The PDK used here is ASAP7 with modified .lib files: the timing, capacitance and power values were changed, while the .lef, .gds and wire RC files are unchanged. All results below are for the modified .lib, and differ from what the original PDK gives.

## src/rtl/sms_trigger_pkg.sv

```systemverilog
// Shared types and helpers for the SDTRL trigger card: per-channel action encoding
// and the pulse-filter counter width.
package sms_trigger_pkg;

  typedef enum logic [1:0] {
    TRG_HOLD  = 2'd0,
    TRG_SET   = 2'd1,
    TRG_RESET = 2'd2,
    TRG_CPL   = 2'd3
  } trg_action_t;

  // Counter must be able to hold the value FILTER_CYCLES itself (saturation point).
  function automatic int filter_cnt_w(input int filter_cycles);
    return $clog2(filter_cycles + 1);
  endfunction

endpackage

```

## src/rtl/sms_pulse_filter.sv

```systemverilog
// Deglitcher for one active-low pulse input: accepts a low pulse after FILTER_CYCLES
// consecutive low samples and emits a one-cycle strobe on the accepting edge.
module sms_pulse_filter
  import sms_trigger_pkg::*;
#(
  parameter int FILTER_CYCLES = 2
) (
  input  logic clk,
  input  logic reset_n,
  input  logic din,
  output logic level,
  output logic fall_ev
);

  localparam int CW = filter_cnt_w(FILTER_CYCLES);
  localparam logic [CW-1:0] CNT_MAX  = CW'(FILTER_CYCLES);
  localparam logic [CW-1:0] CNT_LAST = CW'(FILTER_CYCLES - 1);

  logic [CW-1:0] cnt;

  // The strobe is combinational so the trigger updates on the very edge whose
  // sample completes the low run, rather than one cycle later.
  assign fall_ev = ~din & level & (cnt == CNT_LAST);

  always_ff @(posedge clk or negedge reset_n) begin
    if (!reset_n) begin
      cnt   <= '0;
      level <= 1'b1;
    end else if (din) begin
      cnt   <= '0;
      level <= 1'b1;
    end else begin
      if (cnt != CNT_MAX) cnt <= cnt + 1'b1;
      if (fall_ev) level <= 1'b0;
    end
  end

endmodule

```

## src/rtl/sms_trigger_card_n.sv

```systemverilog
// N-channel SDTRL trigger card: filtered AC set/reset/toggle pulses with gate setup,
// DC overrides, and an open-collector wired-AND dot output.
module sms_trigger_card_n
  import sms_trigger_pkg::*;
#(
  parameter int CHANNELS      = 4,
  parameter int FILTER_CYCLES = 2
) (
  input  logic                    clk,
  input  logic                    reset_n,
  input  logic [CHANNELS-1:0]     set_gate,
  input  logic [CHANNELS-1:0]     set_pulse,
  input  logic [CHANNELS-1:0]     rst_gate,
  input  logic [CHANNELS-1:0]     rst_pulse,
  input  logic [CHANNELS-1:0]     tgl_pulse,
  input  logic [CHANNELS-1:0]     dc_set_n,
  input  logic [CHANNELS-1:0]     dc_rst_n,
  input  logic [CHANNELS-1:0]     oc_en,
  output logic [CHANNELS-1:0]     q,
  output logic [CHANNELS-1:0]     q_n,
  output logic                    dot_out,
  output logic [3*CHANNELS-1:0]   filt_level_dbg
);

  logic [CHANNELS-1:0] set_fev, rst_fev, tgl_ev;
  logic [CHANNELS-1:0] set_lvl, rst_lvl, tgl_lvl;
  logic [CHANNELS-1:0] set_gate_q, rst_gate_q;
  logic [CHANNELS-1:0] set_ev, rst_ev;
  logic [CHANNELS-1:0] q_next;
  trg_action_t         act [CHANNELS];

  for (genvar i = 0; i < CHANNELS; i++) begin : g_filt
    sms_pulse_filter #(.FILTER_CYCLES(FILTER_CYCLES)) u_set (
      .clk(clk), .reset_n(reset_n), .din(set_pulse[i]), .level(set_lvl[i]), .fall_ev(set_fev[i]));
    sms_pulse_filter #(.FILTER_CYCLES(FILTER_CYCLES)) u_rst (
      .clk(clk), .reset_n(reset_n), .din(rst_pulse[i]), .level(rst_lvl[i]), .fall_ev(rst_fev[i]));
    sms_pulse_filter #(.FILTER_CYCLES(FILTER_CYCLES)) u_tgl (
      .clk(clk), .reset_n(reset_n), .din(tgl_pulse[i]), .level(tgl_lvl[i]), .fall_ev(tgl_ev[i]));
  end

  assign filt_level_dbg = {tgl_lvl, rst_lvl, set_lvl};

  // Gates are registered so they must be stable one edge before the pulse is accepted.
  always_ff @(posedge clk or negedge reset_n) begin
    if (!reset_n) begin
      set_gate_q <= '0;
      rst_gate_q <= '0;
    end else begin
      set_gate_q <= set_gate;
      rst_gate_q <= rst_gate;
    end
  end

  assign set_ev = set_fev & set_gate_q;
  assign rst_ev = rst_fev & rst_gate_q;

  always_comb begin
    for (int i = 0; i < CHANNELS; i++) begin
      act[i] = TRG_HOLD;
      if (!dc_rst_n[i])                      act[i] = TRG_RESET;
      else if (!dc_set_n[i])                 act[i] = TRG_SET;
      else if (tgl_ev[i] || (set_ev[i] && rst_ev[i])) act[i] = TRG_CPL;
      else if (set_ev[i])                    act[i] = TRG_SET;
      else if (rst_ev[i])                    act[i] = TRG_RESET;
    end
  end

  always_comb begin
    q_next = q;
    for (int i = 0; i < CHANNELS; i++) begin
      case (act[i])
        TRG_SET:   q_next[i] = 1'b1;
        TRG_RESET: q_next[i] = 1'b0;
        TRG_CPL:   q_next[i] = ~q[i];
        default:   q_next[i] = q[i];
      endcase
    end
  end

  always_ff @(posedge clk or negedge reset_n) begin
    if (!reset_n) q <= '0;
    else          q <= q_next;
  end

  assign q_n     = ~q;
  // Disabled channels float high on the dot line.
  assign dot_out = &(q_n | ~oc_en);

endmodule
```

## config.mk

```make
export PLATFORM = asap7
export DESIGN_NAME = sms_trigger_card_n
export DESIGN_NICKNAME = d
export VERILOG_FILES = /design/src/rtl/sms_trigger_pkg.sv /design/src/rtl/sms_pulse_filter.sv /design/src/rtl/sms_trigger_card_n.sv
export SDC_FILE = /design/constraint.sdc
export NUM_CORES = 1
export LEC_CHECK = 0
export ABC_AREA = 1
export ABC_CLOCK_PERIOD_IN_PS = 100
export BC_NLDM_LIB_FILES = /design/modified/asap7sc7p5t_AO_RVT_FF_nldm_211120.lib /design/modified/asap7sc7p5t_INVBUF_RVT_FF_nldm_220122.lib /design/modified/asap7sc7p5t_OA_RVT_FF_nldm_211120.lib /design/modified/asap7sc7p5t_SIMPLE_RVT_FF_nldm_211120.lib /design/modified/asap7sc7p5t_SEQ_RVT_FF_nldm_220123.lib
export BUFFER_PORTS_ARGS = -buffer_cell BUFx2_ASAP7_75t_R
export CAP_MARGIN = 20
export CORE_ASPECT_RATIO = 1.4
export CORE_MARGIN = 2
export CORE_UTILIZATION = 50
export CORNER = BC
export DETAILED_ROUTE_END_ITERATION = 8
export PLACE_DENSITY = 0.78
export SETUP_SLACK_MARGIN = 5.0
export SLEW_MARGIN = 40
export SYNTH_ARGS = -nofsm -noshare
export SYNTH_HDL_FRONTEND = slang
export SYNTH_SLANG_ARGS = --single-unit
```

## constraint.sdc

```tcl
# times in ps, capacitances in fF
create_clock -name clk -period 100 [get_ports clk]
set_input_delay 25 -clock clk [delete_from_list [all_inputs] [get_ports clk]]
set_output_delay 25 -clock clk [all_outputs]
set_load 1 [all_outputs]
```

## asap7_excerpts/config.mk

```make
# From asap7/config.mk (excerpt)
# A value set with ?= is a default, which the design's own settings replace.
export DONT_USE_CELLS          = *x1p*_ASAP7* *xp*_ASAP7*
export DONT_USE_CELLS          += SDF* ICG*
export PLACE_DENSITY ?= 0.60
export MIN_ROUTING_LAYER       ?= M2
export MIN_CLK_ROUTING_LAYER   ?= M4
export MAX_ROUTING_LAYER       ?= M7
```

## asap7_excerpts/tech.lef

```lef
# From asap7/lef/asap7_tech_1x_201209.lef (excerpt)
LAYER M1
  TYPE ROUTING ;
  DIRECTION VERTICAL ;
  PITCH 0.036 ;
  WIDTH 0.018 ;
END M1
LAYER M2
  TYPE ROUTING ;
  DIRECTION HORIZONTAL ;
  WIDTH 0.018 ;
  PITCH 0.045 0.036 ;
END M2
LAYER M3
  TYPE ROUTING ;
  DIRECTION VERTICAL ;
  PITCH 0.036 ;
  WIDTH 0.018 ;
END M3
LAYER M4
  TYPE ROUTING ;
  DIRECTION HORIZONTAL ;
  PITCH 0.048 ;
  WIDTH 0.024 ;
END M4
LAYER M5
  TYPE ROUTING ;
  DIRECTION VERTICAL ;
  PITCH 0.048 ;
  WIDTH 0.024 ;
END M5
LAYER M6
  TYPE ROUTING ;
  DIRECTION HORIZONTAL ;
  PITCH 0.064 ;
  WIDTH 0.032 ;
END M6
LAYER M7
  TYPE ROUTING ;
  DIRECTION VERTICAL ;
  PITCH 0.064 ;
  WIDTH 0.032 ;
  TYPE ROUTING ;
  DIRECTION VERTICAL ;
END M7
# From asap7/lef/asap7sc7p5t_28_R_1x_220121a.lef (excerpt)
SITE asap7sc7p5t
  CLASS CORE ;
  SIZE 0.054 BY 0.270 ;
END asap7sc7p5t
```

## asap7_excerpts/setRC.tcl

```tcl
# From asap7/setRC.tcl (excerpt)
# kohm/um and fF/um, for estimates until the routed wires are extracted.
set_layer_rc -layer M2 -resistance 4.62311E-02 -capacitance 1.84542E-01
set_layer_rc -layer M3 -resistance 3.63251E-02 -capacitance 1.53955E-01
set_layer_rc -layer M4 -resistance 2.03083E-02 -capacitance 1.89434E-01
set_layer_rc -layer M5 -resistance 1.93005E-02 -capacitance 1.71593E-01
set_layer_rc -layer M6 -resistance 1.18619E-02 -capacitance 1.76146E-01
set_layer_rc -layer M7 -resistance 1.25311E-02 -capacitance 1.47030E-01
set_wire_rc -signal -resistance 3.23151E-02 -capacitance 1.73323E-01
set_wire_rc -clock -resistance 5.13971E-02 -capacitance 1.44549E-01
```

## asap7_excerpts/modified/cells.lib

```liberty
/* Modified .lib (not the original ASAP7 values) */
/* An excerpt, not the whole library; the values are the modified ones that the flow read. Cells:
   for some kinds of gate, the type with the most total area after synthesis of the first run. It
   also covers part of the worst setup path after synthesis of the first run. Some of that path's
   arcs have their delay table, with only the index points near the path's slews and loads. Further
   tables are examples, with their first few index points only. All files have the units and
   conditions of the first. Other cells, attributes and tables are omitted. */
/* /design/modified/asap7sc7p5t_AO_RVT_FF_nldm_211120.lib (modified) */
library (asap7sc7p5t_AO_RVT_FF_nldm_211120) {
  delay_model : table_lookup;
  capacitive_load_unit (1,ff);
  leakage_power_unit : "1pW";
  time_unit : "1ps";
  voltage_unit : "1V";
  nom_voltage : 0.77;
  lu_table_template (delay_template_7x7_x1) {
    variable_1 : input_net_transition;
    variable_2 : total_output_net_capacitance;
  }
  cell (AO21x1_ASAP7_75t_R) {
    area : 0.08748;
    leakage_power () {
      value : 209.139;
    }
    pin (Y) {
      direction : output;
      function : "(A1 * A2) + (B)";
      timing () {
        related_pin : "A1";
        timing_sense : positive_unate;
        timing_type : combinational;
        cell_rise (delay_template_7x7_x1) {
          index_1 ("5, 10, 20");
          index_2 ("0.72, 1.44");
          values ( \
            "8.98301, 10.6402", \
            "9.62264, 11.2825", \
            "10.6817, 12.3719" \
          );
        }
      }
    }
    pin (A1) {
      direction : input;
      capacitance : 0.502206;
    }
    pin (A2) {
      direction : input;
      capacitance : 0.51368;
    }
    pin (B) {
      direction : input;
      capacitance : 0.513915;
    }
  }
}
/* /design/modified/asap7sc7p5t_INVBUF_RVT_FF_nldm_220122.lib (modified) */
library (asap7sc7p5t_INVBUF_RVT_FF_nldm_211120) {
  lu_table_template (delay_template_7x7_x1) {
    variable_1 : input_net_transition;
    variable_2 : total_output_net_capacitance;
  }
  cell (BUFx2_ASAP7_75t_R) {
    area : 0.0729;
    leakage_power () {
      value : 123.51;
    }
    pin (Y) {
      direction : output;
      function : "A";
      timing () {
        related_pin : "A";
        timing_sense : positive_unate;
        timing_type : combinational;
        cell_rise (delay_template_7x7_x1) {
          index_1 ("5, 10, 20");
          index_2 ("1.44, 2.88");
          values ( \
            "15.2713, 18.0235", \
            "17.1062, 19.8515", \
            "20.3582, 23.0862" \
          );
        }
      }
    }
    pin (A) {
      direction : input;
      capacitance : 0.605894;
    }
  }
  cell (INVx1_ASAP7_75t_R) {
    area : 0.04374;
    leakage_power () {
      value : 75.0173;
    }
    pin (Y) {
      direction : output;
      function : "!A";
    }
    pin (A) {
      direction : input;
      capacitance : 0.560647;
    }
  }
  cell (INVx3_ASAP7_75t_R) {
    area : 0.0729;
    pin (Y) {
      direction : output;
      function : "!A";
      timing () {
        related_pin : "A";
        timing_sense : negative_unate;
        timing_type : combinational;
        cell_rise (delay_template_7x7_x1) {
          index_1 ("5, 10, 20");
          index_2 ("1.44, 2.88");
          values ( \
            "6.06806, 7.9115", \
            "7.73336, 10.1415", \
            "10.1119, 13.259" \
          );
        }
      }
    }
    pin (A) {
      direction : input;
      capacitance : 1.60675;
    }
  }
}
/* /design/modified/asap7sc7p5t_OA_RVT_FF_nldm_211120.lib (modified) */
library (asap7sc7p5t_OA_RVT_FF_nldm_211120) {
  lu_table_template (delay_template_7x7_x1) {
    variable_1 : input_net_transition;
    variable_2 : total_output_net_capacitance;
  }
  cell (OAI21x1_ASAP7_75t_R) {
    area : 0.11664;
    leakage_power () {
      value : 114.468;
    }
    pin (Y) {
      direction : output;
      function : "(!A1 * !A2) + (!B)";
      timing () {
        related_pin : "A1";
        timing_sense : negative_unate;
        timing_type : combinational;
        cell_rise (delay_template_7x7_x1) {
          index_1 ("5, 10");
          index_2 ("0.72, 1.44");
          values ( \
            "10.6737, 13.3561", \
            "12.7813, 15.4216" \
          );
        }
      }
    }
    pin (A1) {
      direction : input;
      capacitance : 0.954192;
    }
    pin (A2) {
      direction : input;
      capacitance : 0.830768;
    }
    pin (B) {
      direction : input;
      capacitance : 1.06175;
    }
  }
}
/* /design/modified/asap7sc7p5t_SIMPLE_RVT_FF_nldm_211120.lib (modified) */
library (asap7sc7p5t_SIMPLE_RVT_FF_nldm_250407) {
  lu_table_template (delay_template_7x7) {
    variable_1 : input_net_transition;
    variable_2 : total_output_net_capacitance;
  }
  power_lut_template (power_template_7x7) {
    variable_1 : input_transition_time;
    variable_2 : total_output_net_capacitance;
  }
  cell (AND3x1_ASAP7_75t_R) {
    area : 0.08748;
    cell_leakage_power : 108.33;
    leakage_power () {
      value : 108.33;
    }
    pin (Y) {
      direction : output;
      function : "(A * B * C)";
      timing () {
        related_pin : "A";
        timing_sense : positive_unate;
        timing_type : combinational;
        cell_rise (delay_template_7x7) {
          index_1 ("5, 10, 20");
          index_2 ("0.72, 1.44, 2.88");
          values ( \
            "17.9585, 20.8772, 25.8611", \
            "19.3902, 22.2927, 27.2689", \
            "22.2282, 25.1459, 30.1377" \
          );
        }
      }
      internal_power () {
        related_pin : "C";
        rise_power (power_template_7x7) {
          index_1 ("5, 10, 20");
          index_2 ("0.72, 1.44, 2.88");
          values ( \
            "0.372989, 0.383118, 0.395341", \
            "0.36199, 0.37201, 0.384271", \
            "0.351786, 0.358341, 0.369263" \
          );
        }
      }
    }
    pin (A) {
      direction : input;
      capacitance : 0.54879;
    }
    pin (B) {
      direction : input;
      capacitance : 0.514455;
    }
    pin (C) {
      direction : input;
      capacitance : 0.54215;
    }
  }
  cell (NAND2x1_ASAP7_75t_R) {
    area : 0.08748;
    cell_leakage_power : 123.409;
    leakage_power () {
      value : 123.409;
    }
    pin (Y) {
      direction : output;
      function : "(!A) + (!B)";
      timing () {
        related_pin : "B";
        timing_sense : negative_unate;
        timing_type : combinational;
        cell_rise (delay_template_7x7) {
          index_1 ("5, 10");
          index_2 ("0.72, 1.44");
          values ( \
            "4.54762, 6.06783", \
            "5.69683, 7.23896" \
          );
        }
        cell_fall (delay_template_7x7) {
          index_1 ("5, 10, 20");
          index_2 ("0.72, 1.44, 2.88");
          values ( \
            "3.70812, 4.82504, 6.98376", \
            "4.53666, 5.8742, 8.07847", \
            "5.49432, 7.26983, 10.0914" \
          );
        }
      }
    }
    pin (A) {
      direction : input;
      capacitance : 1.12214;
    }
    pin (B) {
      direction : input;
      capacitance : 1.12377;
    }
  }
  cell (NAND3x1_ASAP7_75t_R) {
    area : 0.16038;
    pin (Y) {
      direction : output;
      function : "(!A) + (!B) + (!C)";
      timing () {
        related_pin : "A";
        timing_sense : negative_unate;
        timing_type : combinational;
        cell_rise (delay_template_7x7) {
          index_1 ("10, 20, 40");
          index_2 ("0.72, 1.44");
          values ( \
            "6.37216, 7.90904", \
            "8.17009, 10.1228", \
            "10.7866, 13.317" \
          );
        }
      }
    }
    pin (A) {
      direction : input;
      capacitance : 1.47751;
    }
    pin (B) {
      direction : input;
      capacitance : 1.43724;
    }
    pin (C) {
      direction : input;
      capacitance : 1.38675;
    }
  }
  cell (NOR2x1_ASAP7_75t_R) {
    area : 0.08748;
    cell_leakage_power : 110.554;
    leakage_power () {
      value : 110.554;
    }
    pin (Y) {
      direction : output;
      function : "(!A * !B)";
      internal_power () {
        related_pin : "B";
        rise_power (power_template_7x7) {
          index_1 ("5, 10");
          index_2 ("0.72, 1.44");
          values ( \
            "0.635227, 0.649907", \
            "0.618905, 0.631079" \
          );
        }
      }
    }
    pin (A) {
      direction : input;
      capacitance : 1.07855;
    }
    pin (B) {
      direction : input;
      capacitance : 1.09315;
    }
  }
  cell (NOR2x2_ASAP7_75t_R) {
    area : 0.1458;
    pin (Y) {
      direction : output;
      function : "(!A * !B)";
      timing () {
        related_pin : "B";
        timing_sense : negative_unate;
        timing_type : combinational;
        cell_fall (delay_template_7x7) {
          index_1 ("10, 20, 40");
          index_2 ("1.44, 2.88");
          values ( \
            "7.42327, 9.46233", \
            "9.20304, 11.8996", \
            "11.5843, 15.0896" \
          );
        }
      }
    }
    pin (A) {
      direction : input;
      capacitance : 2.08723;
    }
    pin (B) {
      direction : input;
      capacitance : 2.20431;
    }
  }
  cell (OR4x1_ASAP7_75t_R) {
    area : 0.10206;
    cell_leakage_power : 111.313;
    leakage_power () {
      value : 111.313;
    }
    pin (Y) {
      direction : output;
      function : "(A) + (B) + (C) + (D)";
      timing () {
        related_pin : "A";
        timing_sense : positive_unate;
        timing_type : combinational;
        cell_rise (delay_template_7x7) {
          index_1 ("5, 10, 20");
          index_2 ("0.72, 1.44, 2.88");
          values ( \
            "8.15597, 9.83996, 12.9982", \
            "9.32132, 11.0073, 14.1748", \
            "10.9277, 12.6473, 15.8417" \
          );
        }
      }
    }
    pin (A) {
      direction : input;
      capacitance : 0.643791;
    }
    pin (B) {
      direction : input;
      capacitance : 0.601372;
    }
    pin (C) {
      direction : input;
      capacitance : 0.600087;
    }
    pin (D) {
      direction : input;
      capacitance : 0.617834;
    }
  }
  cell (TIEHIx1_ASAP7_75t_R) {
    area : 0.04374;
    cell_leakage_power : 1.21078;
    leakage_power () {
      value : 1.21078;
    }
    pin (H) {
      direction : output;
      function : "1";
    }
  }
}
/* /design/modified/asap7sc7p5t_SEQ_RVT_FF_nldm_220123.lib (modified) */
library (asap7sc7p5t_SEQ_RVT_FF_nldm_220123) {
  lu_table_template (delay_template_7x7) {
    variable_1 : input_net_transition;
    variable_2 : total_output_net_capacitance;
  }
  power_lut_template (passive_power_template_7x1) {
    variable_1 : input_transition_time;
  }
  cell (DFFASRHQNx1_ASAP7_75t_R) {
    area : 0.37908;
    leakage_power () {
      value : 352.741;
    }
    pin (QN) {
      direction : output;
      function : "IQN";
      timing () {
        related_pin : "CLK";
        timing_sense : non_unate;
        timing_type : rising_edge;
        cell_fall (delay_template_7x7) {
          index_1 ("5, 10");
          index_2 ("1.44, 2.88");
          values ( \
            "32.757, 37.8728", \
            "34.0021, 39.1185" \
          );
        }
      }
    }
    pin (CLK) {
      direction : input;
      capacitance : 0.538373;
      internal_power () {
        when : "(!D * !RESETN * !SETN * !QN)";
        rise_power (passive_power_template_7x1) {
          index_1 ("5, 10, 20");
          values ( \
            "0.30774, 0.303287, 0.298974" \
          );
        }
      }
    }
    pin (D) {
      direction : input;
      capacitance : 0.667069;
    }
    pin (RESETN) {
      direction : input;
      capacitance : 0.859113;
    }
    pin (SETN) {
      direction : input;
      capacitance : 1.24597;
    }
    ff (IQN,IQNN) {
      clear : "!SETN";
      clocked_on : "CLK";
      next_state : "!D";
      preset : "!RESETN";
    }
  }
}
```

(results with the modified .lib)
The excerpt's cells in the synthesized netlist of the first run.
Cells by type: DFFASRHQNx1 (count 48, area 18.196 um^2); AND3x1 (count 24, area 2.100 um^2); NOR2x1 (count 20, area 1.750 um^2); NAND2x1 (count 19, area 1.662 um^2); AO21x1 (count 16, area 1.400 um^2); NAND3x1 (count 7, area 1.123 um^2); OAI21x1 (count 8, area 0.933 um^2); INVx1 (count 21, area 0.919 um^2); BUFx2 (count 12, area 0.875 um^2); NOR2x2 (count 3, area 0.437 um^2); INVx3 (count 3, area 0.219 um^2); OR4x1 (count 1, area 0.102 um^2); TIEHIx1 (count 1, area 0.044 um^2); other types (9) (count 31, area 3.193 um^2); total (count 214, area 32.951 um^2).

Worst setup path after synthesis of the first run, arc by arc. Ideal clock, no wire load.

Path kind: register to register. Clock arrival at the launching flip-flop: 0.0 ps.

Arc by arc: DFFASRHQNx1 (timing arc CLK->QN, edge in and out rise->fall, slew at the input 0.0 ps, fanout 2, output load 2.11 fF, cell delay 33.9 ps, arrival at the output 33.9 ps); INVx3 (timing arc A->Y, edge in and out fall->rise, slew at the input 18.4 ps, fanout 2, output load 2.75 fF, cell delay 12.5 ps, arrival at the output 46.4 ps); NOR2x2 (timing arc B->Y, edge in and out rise->fall, slew at the input 14.9 ps, fanout 3, output load 2.82 fF, cell delay 10.6 ps, arrival at the output 56.9 ps); NAND3x1 (timing arc A->Y, edge in and out fall->rise, slew at the input 15.4 ps, fanout 1, output load 1.12 fF, cell delay 8.3 ps, arrival at the output 65.3 ps); NAND2x1 (timing arc B->Y, edge in and out rise->fall, slew at the input 13.0 ps, fanout 1, output load 1.12 fF, cell delay 5.6 ps, arrival at the output 70.9 ps); NAND2x1 (timing arc B->Y, edge in and out fall->rise, slew at the input 7.1 ps, fanout 1, output load 1.12 fF, cell delay 5.9 ps, arrival at the output 76.8 ps); NAND2x1 (timing arc B->Y, edge in and out rise->fall, slew at the input 8.0 ps, fanout 1, output load 2.31 fF, cell delay 6.8 ps, arrival at the output 83.6 ps); NAND2x2 (timing arc B->Y, edge in and out fall->rise, slew at the input 9.8 ps, fanout 1, output load 0.67 fF, cell delay 4.9 ps, arrival at the output 88.5 ps).

Data arrival time: 88.5 ps. Required time: 88.2 ps. Path slack: -0.3 ps.

(results with the modified .lib)
==> results of run 1 <==
## cell type report
| cell class | count | area, um2 |
|---|---|---|
| Timing Repair Buffer | 136 | 11.0 |
| Fill cell | 318 | 14.0 |
| Sequential cell | 48 | 18.2 |
| Clock buffer | 6 | 0.685 |
| Multi-Input combinational cell | 112 | 11.9 |
| Tie cell | 48 | 2.10 |
| Inverter | 41 | 2.42 |
| Clock inverter | 2 | 0.160 |
| Tap cell | 68 | 1.98 |
## where the power goes
| group | internal (mW) | switching, mW | total (mW) | leakage [nW] |
|---|---|---|---|---|
| Clock | 0.140 | 0.255 | 0.395 | 1.03 |
| Combinational | 0.278 | 0.268 | 0.546 | 32.3 |
| Sequential | 0.630 | 0.0737 | 0.703 | 10.3 |
| Total | 1.05 | 0.597 | 1.64 | 43.6 |
## cell usage after synthesis (3+ instances only)
cell type | count | area share
INVx3 | 3 | 0.0066
AO21x1 | 16 | 0.042
BUFx2 | 12 | 0.027
AO31x2 | 3 | 0.021
INVx2 | 15 | 0.027
NOR2x1 | 20 | 0.053
OAI21x1 | 8 | 0.028
NAND3x1 | 7 | 0.034
AND2x2 | 3 | 0.0080
INVx1 | 21 | 0.028
DFFASRHQNx1 | 48 | 0.55
NOR2x2 | 3 | 0.013
NAND2x2 | 3 | 0.013
AND3x1 | 24 | 0.064
NAND2x1 | 19 | 0.050
## registers in the layout, summed over array words and instances, names as in the netlist
| register | count |
|---|---|
| g_filt.u_rst.cnt | 8 |
| g_filt.u_rst.level | 4 |
| g_filt.u_set.cnt | 8 |
| g_filt.u_set.level | 4 |
| g_filt.u_tgl.cnt | 8 |
| g_filt.u_tgl.level | 4 |
| q | 4 |
| rst_gate_q | 4 |
| set_gate_q | 4 |
## repair_timing
item,CTS,global route
pin swaps,15,6
hold buffers,41,8
resized for setup,41,3
setup buffers,17,7
setup endpoints to repair,37,40
hold endpoints to repair,93,8
## metal layers
layer,vias up,track usage
M7,-,0
M6,0,0
M5,0,0.0263
M4,38,0.0210
M3,124,0.129
M2,1292,0.103
M1,967,-
## metrics by stage
| step | setup TNS [ps] | hold WS, ps |
|---|---|---|
| finish | -1104 | 3.18 |
| global route | -1269 | 0.320 |
| CTS | -1114 | 0.254 |
| detailed placement | -29.3 | 30.1 |
| global placement | -18.0 | 30.0 |
| floorplan | -0.776 | 4.11 |
## kinds of logic after synthesis
| kind of cell | count (synthesis) | synth area share |
|---|---|---|
| AOI/OAI and AO/OA | 32 | 0.115 |
| DFF | 48 | 0.552 |
| and+or+nand+nor | 80 | 0.239 |
| buffers and inverters | 53 | 0.0929 |
| other | 1 | 0.00133 |
## path summary, 6_finish.rpt
check | start | slack [ps] | end | depth (start not counted)
max | q[1] | -66 | dot_out | 4
min | set_gate[3] | 3 | set_gate_q[3] | 3
max in group asynchronous | reset_n | 60 | g_filt[2].u_rst.level | 3
max reg2reg | g_filt[2].u_tgl.level | -16 | q[2] | 7
min reg2reg | g_filt[2].u_set.cnt[1] | 35 | g_filt[2].u_set.cnt[0] | 1
min in group asynchronous | reset_n | 5 | g_filt[1].u_set.cnt[1] | 3
## worst max-delay path, cell delays in order, from the launching register on
cell	delay (ps)
DFFASRHQNx1	41
INVx2	11
AO22x1	12
AOI221x1	7
BUFx3	18
==> impl_metrics.csv, run 1 <==
group,metric,value,unit
run,cap_viol_max_count,0,
pwr,p_total,1.64,mW
clocking,cts_tree,"built",
pwr,p_per_area,33900,nW/um2
cells_and_area,syn2layout_area_growth,47.1,%
placement,place_congestion,0.536,
die,die_h,13.6,um
die,initial_core_util,0.528,
worst_hold_path,hp-class,"input pin to register",
timing,finalSetupViolCount,28,
worst_setup_path,cp_max_fo,2,
cells_and_area,final_common_cell,"BUFx2",
detailed_routing,ant_nets,0,
grt,grt.overflow.total,0,
detailed_routing,drt_first_pass_iters,4,
yosys,synth.distinct_cells,22,
yosys,synthesis.area,33.0,um2
timing,slew_headroom,0.869,
cells_and_area,drive_above_1_share,0.499,
detailed_routing,vias_per_cell,5.25,
detailed_routing,wl_m3,352,um
grt,grt_use_total,0.0575,
timing,timing.fmax,6020,MHz
detailed_routing,dr_wl_m4,62,um
yosys,yosys_most_used_dff,"DFFASRHQNx1",
placement,place_ws,-9.75,ps
detailed_routing,routed.top_layer,"M5",
detailed_routing,drtIter0Drc,41,
cells_and_area,nets,426,
die,die_area,148,um2
outcome,violations,"setup timing",
clocking,clk_latency,52,ps
cells_and_area,diodes,0,
grt,grt_pass1_vias,2430,
worst_setup_path,cp-start-kind,"register",
placement,dp_cells,384,
detailed_routing,m2_length,219,um
grt,grt_pass1_wl,1090,um
yosys,ys_warn_count,1,
cells_and_area,utilization,0.776,
timing,drv_slew,0,
die,num_rows,34,
timing,rsz0062_at_grt,"yes",
pwr,peakVddDrop,9020,uV
timing,finClkSkew,5.01,ps
clocking,cts_root_buf,"BUFx2",
clocking,cts.path.max_buffers,2,
yosys,ys_ff_latch,48,
worst_setup_path,cp_data_required_time,75,ps
cells_and_area,final_cell_mix,"BUFx2 (88), DFFASRHQNx1 (48), TIEHIx1 (48)",
cells_and_area,final_area,48.5,um2
detailed_routing,drc_errors,0,
clocking,cts_sinks,48,
die,die_x,10.9,um
grt,grt_max_degree,19,
pwr,p_leak,43.6,nW
timing,hold_viol,0,
clocking,h-tree-depth,2,
yosys,syn_area_per_cell,0.154,um2
detailed_routing,wire_per_inst,1.47,um
placement,dpl_cell_area,41.3,um2
placement,hpwlAfterDp,496,um
clocking,clkSlewWorstSetupHoldPaths,41,ps
yosys,syn_inst,214,
yosys,synthArstFlopShare,1.00,
clocking,numCtsBuffers,5,
placement,io_buffer_count,54,
timing,tightest_slew,41.8,ps
timing,min_period,166,ps
outcome,status,"finished, violations left",
worst_setup_path,end_kind,"output pin",
worst_setup_path,worst-setup-path-type,"register to output pin",
worst_setup_path,cp.arrival,141,ps
detailed_routing,num_vias,2421,
timing,period_share,1.66,
timing,timing.final.ws_setup,-66.1,ps
die,core-area,62.5,um2
cells_and_area,layoutNonFillerInstCount,461,
detailed_routing,drt-total-wl,677,um
yosys,seq_area_frac_synth,0.552,
die,io_pins,55,
Power figures use the tool's default switching activity.
==> run 2, diff against run 1 <==
--- a/config.mk
+++ b/config.mk
@@ -12,10 +12,11 @@
 export CAP_MARGIN = 20
 export CORE_ASPECT_RATIO = 1.4
 export CORE_MARGIN = 2
-export CORE_UTILIZATION = 50
+export CORE_UTILIZATION = 51
 export CORNER = BC
+export CTS_BUF_LIST = BUFx8_ASAP7_75t_R
 export DETAILED_ROUTE_END_ITERATION = 8
-export PLACE_DENSITY = 0.78
+export PLACE_DENSITY = 0.79
 export SETUP_SLACK_MARGIN = 5.0
 export SLEW_MARGIN = 40
 export SYNTH_ARGS = -nofsm -noshare
(results with the modified .lib)
==> impl_metrics.csv, run 2 (same netlist as run 1, synthesis figures left out) <==
group,metric,value,unit
worst_setup_path,worst-setup-path-type,"register to output pin",
placement,dpl_cell_area,41.2,um2
detailed_routing,num_vias,2317,
pwr,p_clk_frac,0.258,
timing,finalSetupViolCount,28,
die,die_area,146,um2
detailed_routing,drc_errors,0,
pwr,p_int,1.08,mW
pwr,pwr-share-seq,0.425,
placement,dp_cells,382,
die,initial_core_util,0.536,
timing,hold_viol,0,
timing,timing.final.ws_setup,-56.2,ps
grt,grt_use_total,0.0555,
pwr,p_sw_frac,0.348,
timing,rsz0062_at_grt,"yes",
timing,timing.fmax,6400,MHz
timing,drv_slew,0,
timing,finClkSkew,2.44,ps
cells_and_area,layoutNonFillerInstCount,434,
worst_setup_path,critPathMaxStageDelay,37,ps
worst_setup_path,crit_slowest_cell,"DFFASRHQNx1",
cells_and_area,seq_area,18.2,um2
detailed_routing,drt_first_pass_iters,4,
grt,grt_max_degree,26,
placement,place_ws,-10.9,ps
timing,period_share,1.56,
placement,hpwlAfterDp,486,um
clocking,cts_root_buf,"BUFx8",
die,die_x,10.8,um
worst_setup_path,path_cells,"INVx2, AO22x2, AOI221x1, BUFx3",
detailed_routing,vias_per_cell,5.34,
worst_setup_path,cp-start-kind,"register",
die,core-area,61.5,um2
worst_setup_path,end_kind,"output pin",
timing,min_period,156,ps
placement,place_congestion,0.554,
die,num_rows,34,
cells_and_area,final_common_cell,"BUFx2",
worst_hold_path,hp-class,"input pin to async pin",
clocking,h-tree-depth,2,
pwr,combinationalPowerShare,0.317,
timing,slew_headroom,0.845,
worst_setup_path,path_delay_family,"flip-flops",
cells_and_area,final_cell_mix,"BUFx2 (60), DFFASRHQNx1 (48), TIEHIx1 (48)",
cells_and_area,fillers,306,
pwr,switchingPower,577,uW
pwr,p_per_area,35500,nW/um2
timing,tightest_slew,49.5,ps
worst_setup_path,path_buf_inv,2,
detailed_routing,wire_per_inst,1.48,um
detailed_routing,ant_nets,0,
clocking,cts.path.max_buffers,2,
clocking,cts_sinks,48,
cells_and_area,syn2layout_area_growth,42.0,%
cells_and_area,final_area,46.8,um2
outcome,status,"finished, violations left",
detailed_routing,drtIter0Drc,65,
worst_setup_path,rr_startpoint,"g_filt[1].u_rst.cnt[1]",
cells_and_area,top_regs,"g_filt.u_rst.cnt: 8 flops, g_filt.u_set.cnt: 8 flops, g_filt.u_tgl.cnt: 8 flops",
outcome,violations,"setup timing",
run,cap_viol_max_count,0,
pwr,p_total,1.66,mW
pwr,p_leak,42.4,nW
clocking,cts_tree,"built",
pwr,peakVddDrop,9190,uV
timing,final.setup.tns,-831,ps
die,io_pins,55,
worst_setup_path,cp_max_fo,3,
cells_and_area,diodes,0,
clocking,clk_latency,45,ps
clocking,clkSlewWorstSetupHoldPaths,16,ps
grt,grt_pass1_vias,2335,
detailed_routing,drt-total-wl,643,um
cells_and_area,multi_input_area,12.0,um2
worst_setup_path,cp.arrival,131,ps
placement,io_buffer_count,54,
cells_and_area,nets,400,
die,die_h,13.5,um
worst_setup_path,cp_data_required_time,75,ps
clocking,numCtsBuffers,5,
cells_and_area,drive_above_1_share,0.464,
grt,grt_pass1_wl,1040,um
worst_setup_path,crit_start,"q[1]",
grt,grt.overflow.total,0,
-- run 2: changes by cell type in the layout (fill, tap and decap cells not counted), moves of 2 or more --
| cell | change |
|---|---|
| BUFx2 | -28 |
| BUFx3 | -3 |
| BUFx8 | +5 |
| INVx1 | +2 |
-- run 2: cell type report --
| type | count | area share |
|---|---|---|
| Inverter | 41 | 0.0514 |
| Sequential cell | 48 | 0.389 |
| Clock inverter | 2 | 0.00249 |
| Multi-Input combinational cell | 112 | 0.257 |
| Timing Repair Buffer | 110 | 0.194 |
| Tap cell | 68 | 0.0424 |
| Tie cell | 48 | 0.0449 |
| Clock buffer | 5 | 0.0187 |
-- run 2: final timing paths --
path,to,slack [ps],cells after the start
hold reg to reg,g_filt[1].u_set.cnt[0],37,1
setup reg to reg,q[1],-10,7
setup / recovery,dot_out,-56,4
min in group clk,g_filt[3].u_rst.level,2,3
hold / removal,q[3],2,2
max in group asynchronous,g_filt[0].u_rst.level,67,2
-- run 2: what timing repair did --
item,4_1_cts,5_1_grt
hold buffers,24,1
hold endpoints to repair,15,1
setup buffers,19,4
endpoints found under the setup margin,32,38
pin swaps,14,3
gates resized for setup,36,8
-- run 2: stage by stage --
step / hold WS [ps] / utilization
floorplan: 4.11 / -
global placement: 30.0 / 0.670
detailed placement: 30.1 / 0.670
CTS: 0.450 / 0.752
global route: 1.83 / 0.761
finish: 1.76 / 0.761
-- run 2: per-layer routing --
layer | part of all wire | wire (um) | GRT usage
M2 | 0.34 | 217 | 0.106
M3 | 0.53 | 342 | 0.121
M4 | 0.087 | 56 | 0.0227
M5 | 0.039 | 25 | 0.0206
M6 | 0 | 0 | 0
M7 | 0 | 0 | 0
-- run 2: power by group through the flow --
stage | combinational [mW] | clock [mW] | sequential, mW
after floorplan | 0.284 | 0 | 0.718
final | 0.527 | 0.427 | 0.706
after CTS | 0.509 | 0.432 | 0.705
after global routing | 0.555 | 0.454 | 0.712
after detailed placement | 0.415 | 0 | 0.721
after global placement | 0.409 | 0 | 0.718
==> run 3, diff against run 2 <==
==> constraint.sdc (replaced) <==
# times in ps, capacitances in fF
create_clock -name clk -period 100 [get_ports clk]
set_input_delay 15 -clock clk [delete_from_list [all_inputs] [get_ports clk]]
set_output_delay 15 -clock clk [all_outputs]
set_load 1 [all_outputs]
(results with the modified .lib)
==> impl_metrics.csv, run 3 (same netlist as run 1, synthesis figures left out) <==
group,metric,value,unit
grt,grt_pass1_wl,1060,um
clocking,cts_tree,"built",
worst_setup_path,rrSetupSlack,-11,ps
timing,period_share,1.47,
run,cap_viol_max_count,0,
detailed_routing,drc_errors,0,
clocking,clk_latency,45,ps
die,die_h,13.5,um
outcome,violations,"setup timing",
worst_setup_path,end_kind,"output pin",
detailed_routing,drtIter0Drc,52,
worst_setup_path,cp.arrival,132,ps
timing,hold_viol,0,
detailed_routing,ant_nets,0,
worst_setup_path,rr_startpoint,"g_filt[2].u_tgl.level",
detailed_routing,num_vias,2439,
detailed_routing,wire_per_inst,1.48,um
clocking,h-tree-depth,2,
worst_setup_path,crit_start,"q[1]",
placement,hpwlAfterDp,502,um
detailed_routing,vias_per_cell,5.41,
die,core-area,61.5,um2
clocking,numCtsBuffers,5,
worst_setup_path,endpoint,"dot_out",
worst_setup_path,r2r_cells,7,
timing,slew_headroom,0.853,
clocking,cts.path.max_buffers,2,
pwr,p_total,1.66,mW
timing,final.setup.tns,-618,ps
timing,rsz0062_at_grt,"yes",
die,io_pins,55,
cells_and_area,diodes,0,
placement,place_congestion,0.536,
clocking,cts_sinks,48,
grt,grt.overflow.total,0,
clocking,clkSlewWorstSetupHoldPaths,17,ps
pwr,p_leak,42.6,nW
placement,io_buffer_count,54,
worst_setup_path,cp-start-kind,"register",
cells_and_area,final_cell_mix,"BUFx2 (76), DFFASRHQNx1 (48), TIEHIx1 (48), BUFx3 (48), INVx2 (30)",
timing,timing.fmax,6810,MHz
cells_and_area,final_common_cell,"BUFx2",
clocking,cts_root_buf,"BUFx8",
grt,grt_use_total,0.0568,
outcome,status,"finished, violations left",
cells_and_area,top_regs,"g_filt.u_rst.cnt: 8 flops, g_filt.u_set.cnt: 8 flops, g_filt.u_tgl.cnt: 8 flops",
detailed_routing,drt_first_pass_iters,3,
timing,min_period,147,ps
timing,timing.final.ws_setup,-46.9,ps
worst_setup_path,cp_max_fo,3,
worst_setup_path,rr_endpoint,"q[2]",
worst_hold_path,hp-class,"input pin to register",
die,initial_core_util,0.536,
grt,grt_pass1_vias,2363,
die,die_x,10.8,um
worst_setup_path,cp_data_required_time,85,ps
worst_setup_path,worst-setup-path-type,"register to output pin",
cells_and_area,drive_above_1_share,0.480,
cells_and_area,syn2layout_area_growth,44.8,%
cells_and_area,nets,417,
die,num_rows,34,
detailed_routing,drt-total-wl,666,um
grt,grt_max_degree,25,
timing,tightest_slew,47.0,ps
pwr,p_per_area,34800,nW/um2
timing,finClkSkew,2.50,ps
die,die_area,146,um2
pwr,peakVddDrop,11300,uV
timing,finalSetupViolCount,28,
timing,drv_slew,0,
run 3: timing repair:
| item | 4_1_cts | 5_1_grt |
|---|---|---|
| hold buffers | 40 | 2 |
| setup buffers | 20 | 4 |
| endpoints found under the hold margin | 76 | 2 |
| pin swaps | 10 | 1 |
| resized for setup | 36 | 6 |
| setup endpoints to repair | 32 | 40 |
run 3: report_power, final:
group | switching, mW | internal (mW)
logic | 0.265 | 0.267
registers | 0.0741 | 0.632
clock network | 0.235 | 0.189
run 3: area by class of cell:
type                       count  area [um2]
fill                         297        13.8
tap                           68        1.98
clock buffer                   5       0.875
timing repair buffer         127        10.2
inverter                      41        2.43
sequential                    48        18.2
clock inverter                 2       0.117
tie                           48        2.10
multi-input combinational    112        11.8
run 3: routing by layer:
layer | up-vias | global-route usage | routed length (um)
M3 | 143 | 0.122 | 347
M4 | 30 | 0.0241 | 68
M7 | - | 0 | 0
M5 | 0 | 0.0228 | 38
M1 | 948 | - | -
M6 | 0 | 0 | 0
M2 | 1318 | 0.108 | 212
run 3: metrics by stage:
stage | cells | hold WS (ps) | instance area, um2 | setup WS (ps) | util
after floorplan | 261 | -5.89 | 35.0 | -0.271 | -
after global placement | 381 | 20.0 | 41.0 | -3.64 | 0.667
after detailed placement | 381 | 20.1 | 41.0 | -5.33 | 0.667
after CTS | 448 | 0.285 | 47.3 | -46.3 | 0.769
after global routing | 451 | -0.235 | 47.7 | -51.3 | 0.776
final | 451 | 0.717 | 47.7 | -46.9 | 0.776
run 3: worst min path at each step:
stage | from | endpoint | slack [ps] | cells past startpoint
CTS | tgl_pulse[0] | g_filt[0].u_tgl.level | 0.3 | 3
floorplan | reset_n | g_filt[0].u_rst.level | -6 | 0
finish | set_gate[2] | set_gate_q[2] | 0.7 | 3
detailed placement | set_gate[0] | set_gate_q[0] | 20 | 1
global route | set_gate[2] | set_gate_q[2] | -0.2 | 3
global placement | set_gate[0] | set_gate_q[0] | 20 | 1
run 3: critical path: stages (launching register included):
cell and delay, ps:
DFFASRHQNx1 37, INVx2 13, AO22x1 13, AOI221x1 6
BUFx3 18
